**config.mk**
```make
export PLATFORM = ihp-sg13g2
export DESIGN_NAME = vend_txn_controller
export DESIGN_NICKNAME = d
export VERILOG_FILES = /design/src/rtl/vend_pkg.sv /design/src/rtl/vend_stock_bank.sv /design/src/rtl/vend_txn_controller.sv
export SDC_FILE = /design/constraint.sdc
export NUM_CORES = 1
export LEC_CHECK = 0
export BUFFER_PORTS_ARGS = -buffer_cell sg13g2_buf_4
export CORE_MARGIN = 24
export CORE_UTILIZATION = 56
export DETAILED_ROUTE_END_ITERATION = 8
export PLACE_DENSITY = 0.76
export SYNTH_ARGS = -nofsm -noshare
export SYNTH_HDL_FRONTEND = slang
export SYNTH_SLANG_ARGS = --single-unit
```
**constraint.sdc**
```tcl
create_clock -name clk -period 5.3 [get_ports clk]
set_input_delay 1.06 -clock clk [delete_from_list [all_inputs] [get_ports clk]]
set_output_delay 1.06 -clock clk [all_outputs]
set_load 0.01 [all_outputs]
```
**src/rtl/vend_pkg.sv**
```systemverilog
// Shared types, error codes and price table for the vending transaction controller.
package vend_pkg;
    localparam int TYPE_W    = 3;
    localparam int NUM_TYPES = 8;
    localparam int COST_W    = 11;

    typedef enum logic [2:0] {
        ST_IDLE     = 3'd0,
        ST_CHECK    = 3'd1,
        ST_DISPENSE = 3'd2,
        ST_RESTOCK  = 3'd3,
        ST_FINISH   = 3'd4
    } state_t;

    localparam logic [2:0] ERR_OK         = 3'd0;
    localparam logic [2:0] ERR_BAD_QTY    = 3'd1;
    localparam logic [2:0] ERR_NO_STOCK   = 3'd2;
    localparam logic [2:0] ERR_NO_FUNDS   = 3'd3;
    localparam logic [2:0] ERR_MONEY_OVF  = 3'd4;
    localparam logic [2:0] ERR_STOCK_FULL = 3'd5;
    localparam logic [2:0] ERR_TIMEOUT    = 3'd6;

    function automatic logic [COST_W-1:0] price_of(input logic [TYPE_W-1:0] t);
        logic [COST_W-1:0] p;
        case (t)
            3'd0:    p = 11'd5;
            3'd1:    p = 11'd8;
            3'd2:    p = 11'd10;
            3'd3:    p = 11'd12;
            3'd4:    p = 11'd15;
            3'd5:    p = 11'd20;
            3'd6:    p = 11'd25;
            3'd7:    p = 11'd30;
            default: p = 11'd0;
        endcase
        return p;
    endfunction

    function automatic logic [COST_W-1:0] calc_cost(input logic [TYPE_W-1:0] t,
                                                    input logic [COST_W-1:0] qty);
        return price_of(t) * qty;
    endfunction
endpackage

```
**src/rtl/vend_stock_bank.sv**
```systemverilog
// Eight per-type stock counters with a read port, a decrement port and an overflow-checked add port.
module vend_stock_bank
    import vend_pkg::*;
#(
    parameter int STOCK_W = 4
) (
    input  logic               clk,
    input  logic               rst_n,
    input  logic [TYPE_W-1:0]  rd_type,
    output logic [STOCK_W-1:0] rd_data,
    input  logic               dec_en,
    input  logic [TYPE_W-1:0]  dec_type,
    input  logic               add_en,
    input  logic [TYPE_W-1:0]  add_type,
    input  logic [STOCK_W-1:0] add_qty,
    output logic               add_ovf
);
    logic [STOCK_W-1:0] stock_r [NUM_TYPES];
    logic [STOCK_W:0]   add_sum_s;

    // Read port plus one-bit-wider sum so a full counter is never wrapped
    always_comb begin
        rd_data   = stock_r[rd_type];
        add_sum_s = {1'b0, stock_r[add_type]} + {1'b0, add_qty};
        add_ovf   = add_sum_s[STOCK_W];
    end

    // Counter update; an overflowing add leaves the counter untouched
    always_ff @(posedge clk or negedge rst_n) begin
        if (!rst_n) begin
            for (int i = 0; i < NUM_TYPES; i++) stock_r[i] <= '0;
        end else begin
            for (int i = 0; i < NUM_TYPES; i++) begin
                if (dec_en && dec_type == TYPE_W'(i))
                    stock_r[i] <= stock_r[i] - STOCK_W'(1);
                else if (add_en && !add_ovf && add_type == TYPE_W'(i))
                    stock_r[i] <= add_sum_s[STOCK_W-1:0];
            end
        end
    end
endmodule

```
**src/rtl/vend_txn_controller.sv**
```systemverilog
// Vending transaction sequencer: arbitrates purchase/restock ports, checks, dispenses, returns change.
// Optional dispenser stall timeout is built when VEND_DISP_TIMEOUT_EN is defined.
module vend_txn_controller
    import vend_pkg::*;
#(
    parameter int STOCK_W     = 4,
    parameter int MONEY_W     = 7,
    parameter int TIMEOUT_CYC = 255
) (
    input  logic               clk,
    input  logic               rst_n,
    input  logic               cust_req,
    input  logic [2:0]         cust_type,
    input  logic [STOCK_W-1:0] cust_qty,
    input  logic [MONEY_W-1:0] cust_money,
    output logic               cust_ack,
    input  logic               op_req,
    input  logic [2:0]         op_type,
    input  logic [STOCK_W-1:0] op_qty,
    output logic               op_ack,
    output logic               disp_valid,
    output logic [2:0]         disp_type,
    input  logic               disp_ready,
    output logic [MONEY_W-1:0] change,
    output logic               change_valid,
    output logic               done,
    output logic [2:0]         err_code,
    output logic [MONEY_W-1:0] machine_money,
    output logic               busy
);
    localparam logic [COST_W-1:0] MONEY_MAX = COST_W'((1 << MONEY_W) - 1);

    state_t             state_r, state_s;
    logic               is_cust_r, is_cust_s, prio_op_r, prio_op_s;
    logic [TYPE_W-1:0]  type_r, type_s;
    logic [STOCK_W-1:0] qty_r, qty_s, stock_rd_s;
    logic [MONEY_W-1:0] money_r, money_s, mm_r, mm_s, chg_r, chg_s, change_r, change_s;
    logic [COST_W-1:0]  cost_r, cost_s;
    logic [2:0]         err_r, err_s, err_code_r, err_code_s;
    logic               cust_ack_r, cust_ack_s, op_ack_r, op_ack_s, disp_valid_r, disp_valid_s;
    logic               change_valid_r, change_valid_s, done_r, done_s, busy_r, busy_s;
    logic               dec_en_s, add_en_s, add_ovf_s;
`ifdef VEND_DISP_TIMEOUT_EN
    localparam int STALL_W = $clog2(TIMEOUT_CYC + 1);
    logic [STALL_W-1:0] stall_r, stall_s;
    logic [STOCK_W-1:0] sold_r, sold_s;
    logic [COST_W-1:0]  charge_s;
`endif

    vend_stock_bank #(.STOCK_W(STOCK_W)) u_bank (
        .clk(clk), .rst_n(rst_n),
        .rd_type(type_r), .rd_data(stock_rd_s),
        .dec_en(dec_en_s), .dec_type(type_r),
        .add_en(add_en_s), .add_type(type_r), .add_qty(qty_r), .add_ovf(add_ovf_s)
    );

    // Next-state and next-output logic
    always_comb begin
        state_s = state_r;   is_cust_s = is_cust_r; prio_op_s = prio_op_r; type_s = type_r;
        qty_s = qty_r;       money_s = money_r;     mm_s = mm_r;           chg_s = chg_r;
        cost_s = cost_r;     err_s = err_r;         err_code_s = err_code_r;
        change_s = change_r; cust_ack_s = 1'b0;     op_ack_s = 1'b0;       done_s = 1'b0;
        change_valid_s = 1'b0; dec_en_s = 1'b0;     add_en_s = 1'b0;
`ifdef VEND_DISP_TIMEOUT_EN
        stall_s = stall_r;   sold_s = sold_r;       charge_s = '0;
`endif
        case (state_r)
            ST_IDLE: begin
                if (cust_req && (!op_req || !prio_op_r)) begin
                    cust_ack_s = 1'b1; is_cust_s = 1'b1; prio_op_s = 1'b1;
                    type_s = cust_type; qty_s = cust_qty; money_s = cust_money;
                    cost_s = calc_cost(cust_type, COST_W'(cust_qty));
                    state_s = ST_CHECK;
                end else if (op_req) begin
                    op_ack_s = 1'b1; is_cust_s = 1'b0; prio_op_s = 1'b0;
                    type_s = op_type; qty_s = op_qty; money_s = '0; cost_s = '0;
                    state_s = ST_RESTOCK;
                end else begin
                    state_s = ST_IDLE;
                end
            end
            ST_CHECK: begin
                chg_s   = money_r;
                state_s = ST_FINISH;
`ifdef VEND_DISP_TIMEOUT_EN
                stall_s = '0; sold_s = '0;
`endif
                if (qty_r == STOCK_W'(0))                      err_s = ERR_BAD_QTY;
                else if (stock_rd_s < qty_r)                   err_s = ERR_NO_STOCK;
                else if (COST_W'(money_r) < cost_r)            err_s = ERR_NO_FUNDS;
                else if (COST_W'(mm_r) + cost_r > MONEY_MAX)   err_s = ERR_MONEY_OVF;
                else begin
                    err_s = ERR_OK; state_s = ST_DISPENSE;
                end
            end
            ST_DISPENSE: begin
                if (disp_ready) begin
                    dec_en_s = 1'b1;
                    qty_s    = qty_r - STOCK_W'(1);
`ifdef VEND_DISP_TIMEOUT_EN
                    stall_s = '0; sold_s = sold_r + STOCK_W'(1);
`endif
                    if (qty_r == STOCK_W'(1)) begin
                        mm_s    = mm_r + MONEY_W'(cost_r);
                        chg_s   = money_r - MONEY_W'(cost_r);
                        state_s = ST_FINISH;
                    end else begin
                        state_s = ST_DISPENSE;
                    end
                end else begin
`ifdef VEND_DISP_TIMEOUT_EN
                    // Stalled dispenser: bill only what was actually handed over
                    if (stall_r == STALL_W'(TIMEOUT_CYC - 1)) begin
                        charge_s = calc_cost(type_r, COST_W'(sold_r));
                        mm_s     = mm_r + MONEY_W'(charge_s);
                        chg_s    = money_r - MONEY_W'(charge_s);
                        err_s    = ERR_TIMEOUT;
                        state_s  = ST_FINISH;
                    end else begin
                        stall_s = stall_r + STALL_W'(1);
                    end
`else
                    state_s = ST_DISPENSE;
`endif
                end
            end
            ST_RESTOCK: begin
                add_en_s = 1'b1;
                err_s    = add_ovf_s ? ERR_STOCK_FULL : ERR_OK;
                chg_s    = '0;
                state_s  = ST_FINISH;
            end
            ST_FINISH: begin
                done_s         = 1'b1;
                err_code_s     = err_r;
                change_valid_s = is_cust_r;
                change_s       = is_cust_r ? chg_r : '0;
                state_s        = ST_IDLE;
            end
            default: state_s = ST_IDLE;
        endcase
        disp_valid_s = (state_s == ST_DISPENSE);
        busy_s       = (state_s != ST_IDLE);
    end

    // State, transaction context and output registers
    always_ff @(posedge clk or negedge rst_n) begin
        if (!rst_n) begin
            state_r <= ST_IDLE;  is_cust_r <= 1'b0; prio_op_r <= 1'b0; type_r <= '0;
            qty_r <= '0;         money_r <= '0;     mm_r <= '0;        chg_r <= '0;
            cost_r <= '0;        err_r <= ERR_OK;   err_code_r <= ERR_OK; change_r <= '0;
            cust_ack_r <= 1'b0;  op_ack_r <= 1'b0;  disp_valid_r <= 1'b0;
            change_valid_r <= 1'b0; done_r <= 1'b0; busy_r <= 1'b0;
`ifdef VEND_DISP_TIMEOUT_EN
            stall_r <= '0;       sold_r <= '0;
`endif
        end else begin
            state_r <= state_s;  is_cust_r <= is_cust_s; prio_op_r <= prio_op_s; type_r <= type_s;
            qty_r <= qty_s;      money_r <= money_s;     mm_r <= mm_s;           chg_r <= chg_s;
            cost_r <= cost_s;    err_r <= err_s;         err_code_r <= err_code_s; change_r <= change_s;
            cust_ack_r <= cust_ack_s; op_ack_r <= op_ack_s; disp_valid_r <= disp_valid_s;
            change_valid_r <= change_valid_s; done_r <= done_s; busy_r <= busy_s;
`ifdef VEND_DISP_TIMEOUT_EN
            stall_r <= stall_s;  sold_r <= sold_s;
`endif
        end
    end

    assign cust_ack      = cust_ack_r;
    assign op_ack        = op_ack_r;
    assign disp_valid    = disp_valid_r;
    assign disp_type     = type_r;
    assign change        = change_r;
    assign change_valid  = change_valid_r;
    assign done          = done_r;
    assign err_code      = err_code_r;
    assign machine_money = mm_r;
    assign busy          = busy_r;
endmodule

```
# After elaboration in Yosys (flattened, before gate mapping)
# Memory sizes are Yosys's and may differ from the RTL's.
# Index checks and enable logic that the tools add are counted.
word_totals:
  reg_bits: 94
  romBits: 40
  inputBits: 26
  word_cells: 165
  memories: 1
classes:
  add_sub_neg: 13
  multipliers: 1
  n_lt_le_gt_ge: 4
  eq_ne: 16
  muxes: 62
  bitwise: 1
  reduce_logical: 42
memory_table:
  columns: ["memory", "words", "width", "read_ports", "rd_ports_with_merged_regs", "wr", "line_no", "text"]
  rows:
  - ["(name not given)", 8, 5, 1, 0, 0, "vend_pkg.sv:25", "case (t)"]
op_table:
  columns: ["operator", "n"]
  rows:
  - ["2-to-1 mux 4 bit", 21]
  - ["2-to-1 mux 11 bit", 4]
  - ["2-to-1 mux 3 bit", 13]
  - ["subtractor 4 x 1 -> 4 bit, second input constant", 9]
  - ["2-to-1 mux 7 bit", 5]
  - ["nonzero test 2 bit", 11]
  - ["one-hot mux 7 bit (3 select lines)", 1]
  - ["logical AND 1 bit", 18]
  - ["== test 3 x 2 -> 1 bit, second input constant", 5]
  - ["== test 3 bit, second input constant", 5]
  - ["binary-select mux 4 bit (select 3 bit)", 1]
  - ["2-to-1 mux 1 bit", 12]
  - ["one-hot mux 3 bit (4 select lines)", 1]
  - ["adder 7 x 11 -> 11 bit", 1]
  - ["greater-than comparator 11 x 7 -> 1 bit, second input constant", 1]
  - ["less-than comparator 7 x 11 -> 1 bit", 1]
  - ["multiplier 11 x 4 -> 11 bit", 1]
  - ["AND reduction 3 bit", 3]
  - ["one-hot mux 4 bit (2 select lines)", 1]
  - ["adder 7 bit", 1]
  - ["subtractor 7 bit", 1]
  - ["== test 3 x 1 -> 1 bit, second input constant", 2]
  - ["logical NOT 3 bit", 2]
  - ["one-hot mux 3 bit (2 select lines)", 1]
  - ["other kinds (13)", 18]

# Longest topological paths before layout
# Gate-level depths: netlist of the first run.
depth:
  depth_word: 10
  ltp_mapped: 13
  ltp_nobuf: 9

# By module
# From an unflattened synthesis of the first run, not the netlist that was laid out.
unflattened:
  cells_unflattened: 902
  area_unflattened_um2: 12930.4
by_module_without_submodules:
  columns: ["mod", "n_inst", "cells_each", "area_each_um2", "seq_area_each_um2"]
  rows:
  - ["vend_txn_controller", 1, 549, 7659.5, 2939.3]
  - ["vend_stock_bank", 1, 353, 5270.8, 1567.6]

# Worst setup path after synthesis of the first run
# OpenSTA, ideal clock, no wires.
synth_path:
  kind: "input port to flip-flop"
  startpoint: "input port cust_type[2]"
  endpoint: "register cost_r[6]"
  setup_ns: 0.123
  arrival_ns: 2.336
  required_ns: 5.177
  path_slack_ns: 2.841
  stages: 12
  n_path_buf: 3
  cell_sequence: "buf_2 -> buf_2 -> nor2b_1 -> o21ai_1 -> nand3_1 -> nand4_1 -> or3_1 -> buf_1 -> and2_1 -> a221oi_1 -> a21o_1 -> o21ai_1"
synth_between:
  elab_chain_len: 5
synth_lines:
  columns: ["element", "line_no", "text"]
  rows:
  - ["start, declared", "vend_txn_controller.sv:13", "input logic [2:0] cust_type,"]
  - ["memory (8 x 5 bit)", null, null]
  - ["2-to-1 mux 11 bit", "vend_txn_controller.sv:69", "if (cust_req && (!op_req || !prio_op_r)) begin"]
  - ["2-to-1 mux 11 bit", "vend_txn_controller.sv:67", "case (state_r)"]
  - ["multiplier 11 x 4 -> 11 bit", "vend_pkg.sv:41", "return price_of(t) * qty;"]
  - ["2-to-1 mux 11 bit", "vend_txn_controller.sv:69", null]
  - ["end signal, assigned", "vend_txn_controller.sv:160", "cost_r <= cost_s; err_r <= err_s; err_code_r <= err_code_s; change_r <= change_s;"]
  - ["end, declared", "vend_txn_controller.sv:38", "logic [COST_W-1:0] cost_r, cost_s;"]
# Every way passes these cells. The select of a mux whose other input is x is not followed.
# A chain may end at the register's enable or synchronous reset.

# Worst setup path in the final report of the first run
# Ends and elaborated chain as after synthesis.

==> results of run 1 <==
==> synthesized netlist by cell type, drive strengths merged, types with 14 or more instances <==
library cell / number
a21oi: 67
nand3: 35
and2: 25
o21ai: 130
nor2b: 15
a22oi: 29
inv: 47
dfrbpq: 92
mux2: 16
nor3: 24
a21o: 14
nor2: 60
buf: 85
or2: 14
nand2: 92
nand2b: 33
xnor2: 23
a221oi: 29
==> final timing paths <==
kind                                           end         start  depth (start not counted)  slack, ps
worst max-delay path                     cost_r[6]  cust_type[2]                         12       2700
worst min-delay path                      chg_r[6]      chg_r[6]                          2        280
worst max register to register  u_bank.stock_r[21]  disp_type[2]                         12       2850
worst min register to register            chg_r[6]      chg_r[6]                          2        280
max in group asynchronous               state_r[0]         rst_n                          4       3600
min in group asynchronous                prio_op_r         rst_n                          1        970
==> state kept, by name, indices dropped and copies added (netlist names), 3 cells and up <==
signal,cells
u_bank.stock_r,32
disp_type,3
err_code,3
err_r,3
machine_money,7
cost_r,9
state_r,3
chg_r,7
money_r,7
change,7
qty_r,4
==> placed cells by master (no fill, tap or decap) <==
| master | n |
|---|---|
| and2_1 | 25 |
| inv_1 | 51 |
| buf_4 | 51 |
| mux4_1 | 4 |
| a21o_1 | 14 |
| buf_16 | 16 |
| nand3b_1 | 4 |
| nor4_1 | 12 |
| dfrbpq_1 | 92 |
| nor3_1 | 24 |
| or3_1 | 5 |
| o21ai_1 | 130 |
| buf_1 | 72 |
| nand2b_1 | 33 |
| and3_1 | 6 |
| xnor2_1 | 23 |
| nand3_1 | 35 |
| buf_8 | 1 |
| nand4_1 | 9 |
| xor2_1 | 10 |
| nor2b_1 | 12 |
| and4_1 | 1 |
| nor2_2 | 4 |
| mux2_1 | 16 |
| nand2_2 | 2 |
| or2_1 | 14 |
| a22oi_1 | 29 |
| a221oi_1 | 29 |
| nor2b_2 | 3 |
| a21oi_2 | 4 |
| nand2_1 | 90 |
| nor2_1 | 56 |
| a21oi_1 | 63 |
==> logic make-up after synthesis <==
kind of cell,count (synthesis)
compound gates,269
xor+xnor,33
buf+inv,132
flops,92
mux,20
simple gates,335
==> worst register-to-register path, stage by stage, from the launching register on <==
cell      delay (ps)
dfrbpq_1         280
buf_1            190
buf_1            200
mux2_1           140
a22oi_1           80
o21ai_1          150
nand4_1          200
a221oi_1         270
or3_1            170
buf_1            210
nor2_2           200
o21ai_1          130
nor2b_1          110
==> metal layers <==
metal / track usage, % / part of all wire (%) / wire [um] / vias up
Metal4: 0.219 / 6.5 / 1630 / 0
Metal5: 0 / 0 / 0 / -
Metal3: 13.3 / 44 / 11000 / 316
Metal1: - / - / - / 3254
Metal2: 22.1 / 49 / 12300 / 3082
==> metrics by stage <==
stage | instances | instance area (um^2) | util [%] | power [W]
2_1_floorplan | 881 | 12100 | - | 0.00244
3_3_place_gp | 919 | 12600 | 59.6 | 0.00269
3_5_place_dp | 919 | 12600 | 59.6 | 0.00274
4_1_cts | 940 | 13300 | 63.2 | 0.00342
5_1_grt | 940 | 13300 | 63.2 | 0.00363
6_report | 940 | 13300 | 63.2 | 0.00343
==> where the power goes <==
part           internal (W)  total [W]  switching, W
Combinational      0.000525    0.00124      0.000712
Clock              0.000454   0.000666      0.000212
Sequential          0.00132    0.00153      0.000204
Total               0.00230    0.00343       0.00113
==> layout make-up <==
cell class              instances  area [um^2]  area share [%]
clock buffers                  17          749            5.62
flip-flops and latches         92         4510            33.8
multi-input cells             657         6540            49.0
inverters                      47          256            1.92
clock inverters                 4         21.8           0.163
repair buffers                123         1260            9.47
==> results.toml, run 1 <==
[run_status]
status = "complete, but fails checks"
violations = "max-fanout violations"

[final_layout]
drive_gt1_share_pct = 8.62
fill_cells = 1119
diodes = 0
syn_to_final_growth_pct = 10.3
nets = 964

[clock_network]
root_buffer = "buf_8"
ctsHoldBuffers = 0
path_clk_slew_ps = 30
postCtsSetupBuffers = 0
clk_latency_ps = 290
cts-buffers-inserted = 17
cts.repair.resized = 0
cts_tree = "done"
cts_buffer_depth = 2
cts_max_level = 4
cts.sinks = 92

[routing]
route.detailed.drc = 0
ant_nets = 0
viasPerCell = 7.08
initialDrtViolationCount = 573
post_drt_wl_per_cell_um = 26.5
num_vias = 6652
drtPass1Iterations = 4
wl_mm = 24.9

[synthesis]
synth-seq-cells = 92
synth_cell_types = 34
yosysSeqAreaShare_pct = 37.3
synthDominantCellAreaShare_pct = 37.3
syn_inst = 881
muxShareOfSynthArea_pct = 3.66
synth_compound_area_share_pct = 22.5
syn-num-nets = 907
syn_area_mm2 = 0.0121
syn_area_per_cell_um2 = 13.7
yosys.area_share.simple_pct = 23.9
synth_top_area_cell = "dfrbpq_1"
synthTopCellsByArea = "dfrbpq_1 (37%), o21ai_1 (9.8%), nand2_1 (5.4%)"
synthFlopType = "dfrbpq_1"
synth_comb_area_leader = "simple AND/OR/NAND/NOR gates"
yosysWarnings = 1
synth-xor-area-share_pct = 3.96

[placement]
hpwlAfterDp_mm = 19.2
port_buffers = 51
place.gp.congestion = 0.524
dp_slack_ps = 2460

[critical_path]
cp.arrival_ps = 2770
worstPathCellList = "buf_4 > buf_1 > buf_1 > buf_1 > nand2_1 > o21ai_1 > nor4_1 > or3_1 > and2_1 > a221oi_1 > a21o_1 > o21ai_1"
worstSetupPathType = "in -> reg"
critPathTopFamily = "simple AND/OR/NAND/NOR gates"
crit_required_ps = 5470
cp_max_fo = 8
setup.worst_path.start_class = "input pin"
path_buf_inv = 4
path_common_cell = "buf_1"
critPathCaptureType = "flop"
crit_path_max_incr_delay_ps = 250
crit_slowest_cell = "or3_1"

[timing]
timing.hold.ws_ps = 283
fin_crit_ps = 2600
fin_setup_tns_ps = 0
slew_headroom_pct = 83.1
tightest_slew_ps = 423
finalMaxSlewViolations = 0
finalHoldViolCount = 0
setup_violations = 0
drv_fanout = 1
setup_ws_ps = 2700
fmax_mhz = 384
finalCritPeriodShare_pct = 49.1
rsz0062_at_grt = "no"
fin_skew_ps = 4.35

[floorplanning]
fp.dieArea_mm2 = 0.0380
ios = 52
die_y_um = 195
die_w_um = 195
row_count = 38
start_util_pct = 57.3
core_mm2 = 0.0211
tapCellCount = 0

[pwr]
p_per_area_mw_per_mm2 = 257
irDropWorstVdd_v = 0.00316
cellLeakagePower_nw = 563

[global_routing]
grt_pass1_vias = 6257
grt_overflow = 0
grt_pass1_wl_mm = 40.0
grt_max_degree = 17
antenna_found_initial = 0
track_usage_pct = 8.65

[flow_run]
drv_cap = 0

[min_path]
min_path_type = "reg -> reg"
No activity file was read; power rests on OpenSTA's default activity.
==> inputs of run 2 (changes only) <==
- ABC_AREA: unset -> 1
- PLACE_DENSITY: 0.76 -> 0.77
- clock period: 5.3 -> 2.5 ns (I/O delays scaled with it)
==> results.toml, run 2 <==
[clock_network]
cts_max_level = 4
root_buffer = "buf_8"
cts_tree = "done"
path_clk_slew_ps = 30
postCtsSetupBuffers = 0
ctsHoldBuffers = 0
clk_latency_ps = 300
cts.repair.resized = 0
cts-buffers-inserted = 17
cts_buffer_depth = 2
cts.sinks = 92

[floorplanning]
ios = 52
die_y_um = 187
start_util_pct = 57.4
core_mm2 = 0.0189
fp.dieArea_mm2 = 0.0351
tapCellCount = 0
die_w_um = 187
row_count = 36

[pwr]
irDropWorstVdd_v = 0.0123
cellLeakagePower_nw = 479
p_per_area_mw_per_mm2 = 611

[final_layout]
diodes = 0
syn_to_final_growth_pct = 14.3
multi_input_area_mm2 = 0.00548
largest_register_ffs = 32
final_common_cell = "nand2_1"
seq_area_mm2 = 0.00451
drive_gt1_share_pct = 12.5
largestRegisters = "u_bank.stock_r (32), cost_r (9)"
nets = 965
final_cell_mix = "nand2_1 (148), inv_1 (127), nor2_1 (126), o21ai_1 (102), dfrbpq_1 (92)"
fill_cells = 1001
top_register = "u_bank.stock_r"

[run_status]
status = "complete, but fails checks"
violations = "max-fanout violations"

[timing]
slew_headroom_pct = 78.9
rsz0062_at_grt = "no"
finalMaxSlewViolations = 0
fin_skew_ps = 7.87
finalCritPeriodShare_pct = 82.3
fin_crit_ps = 2060
fin_setup_tns_ps = 0
tightest_slew_ps = 528
setup_ws_ps = 442
fmax_mhz = 486
setup_violations = 0
drv_fanout = 1
finalHoldViolCount = 0

[placement]
dp_slack_ps = 467
place.gp.congestion = 0.515
port_buffers = 51
hpwlAfterDp_mm = 17.2

[routing]
post_drt_wl_per_cell_um = 23.0
num_vias = 5769
route.detailed.drc = 0
initialDrtViolationCount = 365
drtPass1Iterations = 4
wl_mm = 21.6
viasPerCell = 6.13
ant_nets = 0

[synthesis]
syn_area_per_cell_um2 = 12.7
yosysMostFrequentCell = "nand2_1"
syn_area_mm2 = 0.0109
syn-num-nets = 883
yosysSeqAreaShare_pct = 41.5
synth_cell_types = 29
synth_top_area_cell = "dfrbpq_1"
synth-seq-cells = 92
yosysWarnings = 1
synthDominantCellAreaShare_pct = 41.5
syn_inst = 857
synthTopCellsByArea = "dfrbpq_1 (41%), nand2_1 (9.9%), o21ai_1 (8.5%)"
synthFlopType = "dfrbpq_1"
synth.top_cells.by_count = "nand2_1 (148), nor2_1 (126), inv_1 (123)"

[critical_path]
setup.worst_path.start_class = "flop"
cp.arrival_ps = 2230
cp_max_fo = 8
crit_required_ps = 2670
worstSetupPathType = "reg -> reg"
critPathCaptureType = "flop"

[global_routing]
grt_max_degree = 17
grt_overflow = 0
grt_pass1_vias = 5498
track_usage_pct = 8.40
grt_pass1_wl_mm = 35.2
antenna_found_initial = 0

[min_path]
min_path_type = "reg -> reg"

[flow_run]
drv_cap = 0
-- run 2: report_power, final --
group,total (W),internal [W],switching (W)
sequential,0.00320,0.00286,0.000347
combinational,0.00298,0.00117,0.00181
clock,0.00141,0.000962,0.000445
total,0.00759,0.00499,0.00260
-- run 2: area by class of cell --
cell class | instances | share of cell area (%)
multi-input cells | 620 | 44.1
repair buffers | 76 | 7.44
clock buffers | 17 | 6.03
inverters | 132 | 5.98
flip-flops and latches | 92 | 36.3
clock inverters | 4 | 0.175
-- run 2: cells by family (layout without fill, tap and decap cells) --
family          Yosys count  after routing  share of synthesized area (%)
buf+inv                 145            229                           8.16
xor+xnor                 28             28                           3.74
compound gates          199            199                           17.5
simple gates            393            393                           29.1
flops                    92             92                           41.5
-- run 2: final timing paths --
check	slack, ps	from	depth (start not counted)	end
worst max-delay path	440	state_r[1]	13	u_bank.stock_r[14]
worst min-delay path	290	chg_r[5]	2	change[5]
worst max register to register	440	state_r[1]	13	u_bank.stock_r[14]
worst min register to register	290	chg_r[5]	2	change[5]
max in group asynchronous	1430	rst_n	4	u_bank.stock_r[8]
min in group asynchronous	400	rst_n	1	money_r[3]
-- run 2: stage by stage --
| stage | cell area [um^2] | power (W) | hold slack [ps] | instances | utilization (%) |
|---|---|---|---|---|---|
| after floorplan | 10900 | 0.00522 | 268 | 857 | - |
| after global placement | 11600 | 0.00601 | 277 | 920 | 61.5 |
| after detailed placement | 11600 | 0.00616 | 277 | 920 | 61.5 |
| after CTS | 12400 | 0.00761 | 274 | 941 | 65.6 |
| after global routing | 12400 | 0.00808 | 299 | 941 | 65.6 |
| final | 12400 | 0.00759 | 287 | 941 | 65.6 |
-- run 2: critical path: stages, from the launching register on --
cell and delay (ps):
dfrbpq_1 200, inv_2 60, nor2_1 210, inv_2 160, nor2_1 250, nand2_1 130
inv_1 70, buf_1 190, nand2_1 200, inv_1 140, o21ai_1 90, o21ai_1 60
nor2_1 80, a21oi_1 60
-- run 2: metal layers --
layer   track usage [%]  up-vias  wire (um)
Metal3             13.5      223       9770
Metal1                -     2996          -
Metal2             20.7     2548      10800
Metal5                0        -          2
Metal4            0.211        2       1070
==> inputs of run 3 (changes only) <==
- clock period: 2.5 -> 2 ns (I/O delays scaled with it)
==> results.toml, run 3 (synthesized netlist as in run 2, its figures left out) <==
[run_status]
status = "complete, but fails checks"
violations = "max-fanout violations"

[routing]
ant_nets = 0
initialDrtViolationCount = 418
route.detailed.drc = 0
metal3_length_mm = 9.88
wl_metal2_mm = 10.9
viasPerCell = 6.05
post_drt_wl_per_cell_um = 22.6
drtPass1Iterations = 5
num_vias = 5782
route.metal4.wl_um = 802
wl_mm = 21.6

[final_layout]
drive_gt1_share_pct = 12.8
final_common_cell = "nand2_1"
largestRegisters = "u_bank.stock_r (32), cost_r (9)"
diodes = 0
largest_register_ffs = 32
postLayoutCoreUtil_pct = 66.2
top_register = "u_bank.stock_r"
final_cell_mix = "nand2_1 (148), inv_1 (127), nor2_1 (126), o21ai_1 (102), dfrbpq_1 (92)"
nets = 979
syn_to_final_growth_pct = 15.4
postLayoutCellArea_mm2 = 0.0125

[floorplanning]
tapCellCount = 0
die_w_um = 187
fp.dieArea_mm2 = 0.0351
row_count = 36
ios = 52
core_mm2 = 0.0189
start_util_pct = 57.4
die_y_um = 187

[critical_path]
setup.worst_path.start_class = "flop"
r2r-end = "state_r[2]"
crit_required_ps = 2160
r2r_slack_ps = 180
cp_max_fo = 7
cp.arrival_ps = 1980
rr_startpoint = "disp_type[1]"
worstSetupPathType = "reg -> reg"
critPathCaptureType = "flop"
r2r_cells = 13

[pwr]
irDropWorstVdd_v = 0.0278
cellLeakagePower_nw = 471
p_per_area_mw_per_mm2 = 766
power_w = 0.00960

[placement]
dpl_cell_area_mm2 = 0.0117
hpwlAfterDp_mm = 17.2
place.gp.congestion = 0.512
port_buffers = 51

[timing]
fin_crit_ps = 1820
setup_violations = 0
slew_headroom_pct = 87.8
fin_skew_ps = 10.5
finalCritPeriodShare_pct = 90.9
tightest_slew_ps = 305
fin_setup_tns_ps = 0
finalHoldViolCount = 0
fmax_mhz = 550
drv_fanout = 1
finalMaxSlewViolations = 0
rsz0062_at_grt = "no"

[clock_network]
cts_buffer_depth = 2
ctsHoldBuffers = 0
path_clk_slew_ps = 30
cts-buffers-inserted = 17
cts.sinks = 92
cts.repair.resized = 0
cts_max_level = 4
clk_latency_ps = 300
root_buffer = "buf_8"
postCtsSetupBuffers = 0
cts_tree = "done"

[global_routing]
grt_pass1_wl_mm = 34.9
track_usage_pct = 8.31
grt_pass1_vias = 5591
grt_max_degree = 17
grt_overflow = 0
antenna_found_initial = 0

[min_path]
min_path_type = "in -> reg"
min_from = "cust_money[3]"
whs_endpoint = "money_r[3]"
hold_depth = 3

[flow_run]
drv_cap = 0
-- run 3: area by class of cell --
type                       count  area (um^2)
timing repair buffer          90         1050
fill                        1002         6400
multi-input combinational    620         5480
clock inverter                 4         21.8
clock buffer                  17          749
sequential                    92         4510
inverter                     132          742
-- run 3: metrics by stage --
| stage | setup WS (ps) | cells | hold WS [ps] |
|---|---|---|---|
| global placement | 136 | 933 | 275 |
| CTS | 112 | 954 | 255 |
| global route | 3.75 | 955 | 236 |
| floorplan | 373 | 857 | 268 |
| finish | 183 | 955 | 264 |
| detailed placement | 77.6 | 933 | 281 |
-- run 3: worst max-delay path: stages, from the launching register on --
cell	delay (ps)
dfrbpq_1	270
nor2_2	100
buf_1	150
a221oi_1	230
o21ai_1	100
nand2_1	70
nand2b_1	80
nand2_1	70
nand3_1	90
a22oi_1	150
nand2_1	110
nor2_1	110
and2_1	120
a21oi_1	50
-- run 3: worst max path at each step --
stage / cells after the start / end / startpoint
floorplan: 19 / cost_r[7] / cust_type[2]
global placement: 16 / cost_r[8] / cust_type[2]
detailed placement: 16 / cost_r[8] / cust_type[2]
CTS: 18 / u_bank.stock_r[0] / disp_type[0]
global route: 17 / u_bank.stock_r[19] / disp_type[1]
finish: 13 / state_r[2] / disp_type[1]
-- run 3: routing by layer --
metal	share of wire, %	global-route usage [%]
Metal2	51	20.4
Metal4	3.7	0.0994
Metal5	0	0
Metal3	46	13.5
-- run 3: power breakdown --
group | internal, W | switching [W]
sequential | 0.00357 | 0.000433
clock | 0.00120 | 0.000555
combinational | 0.00154 | 0.00230
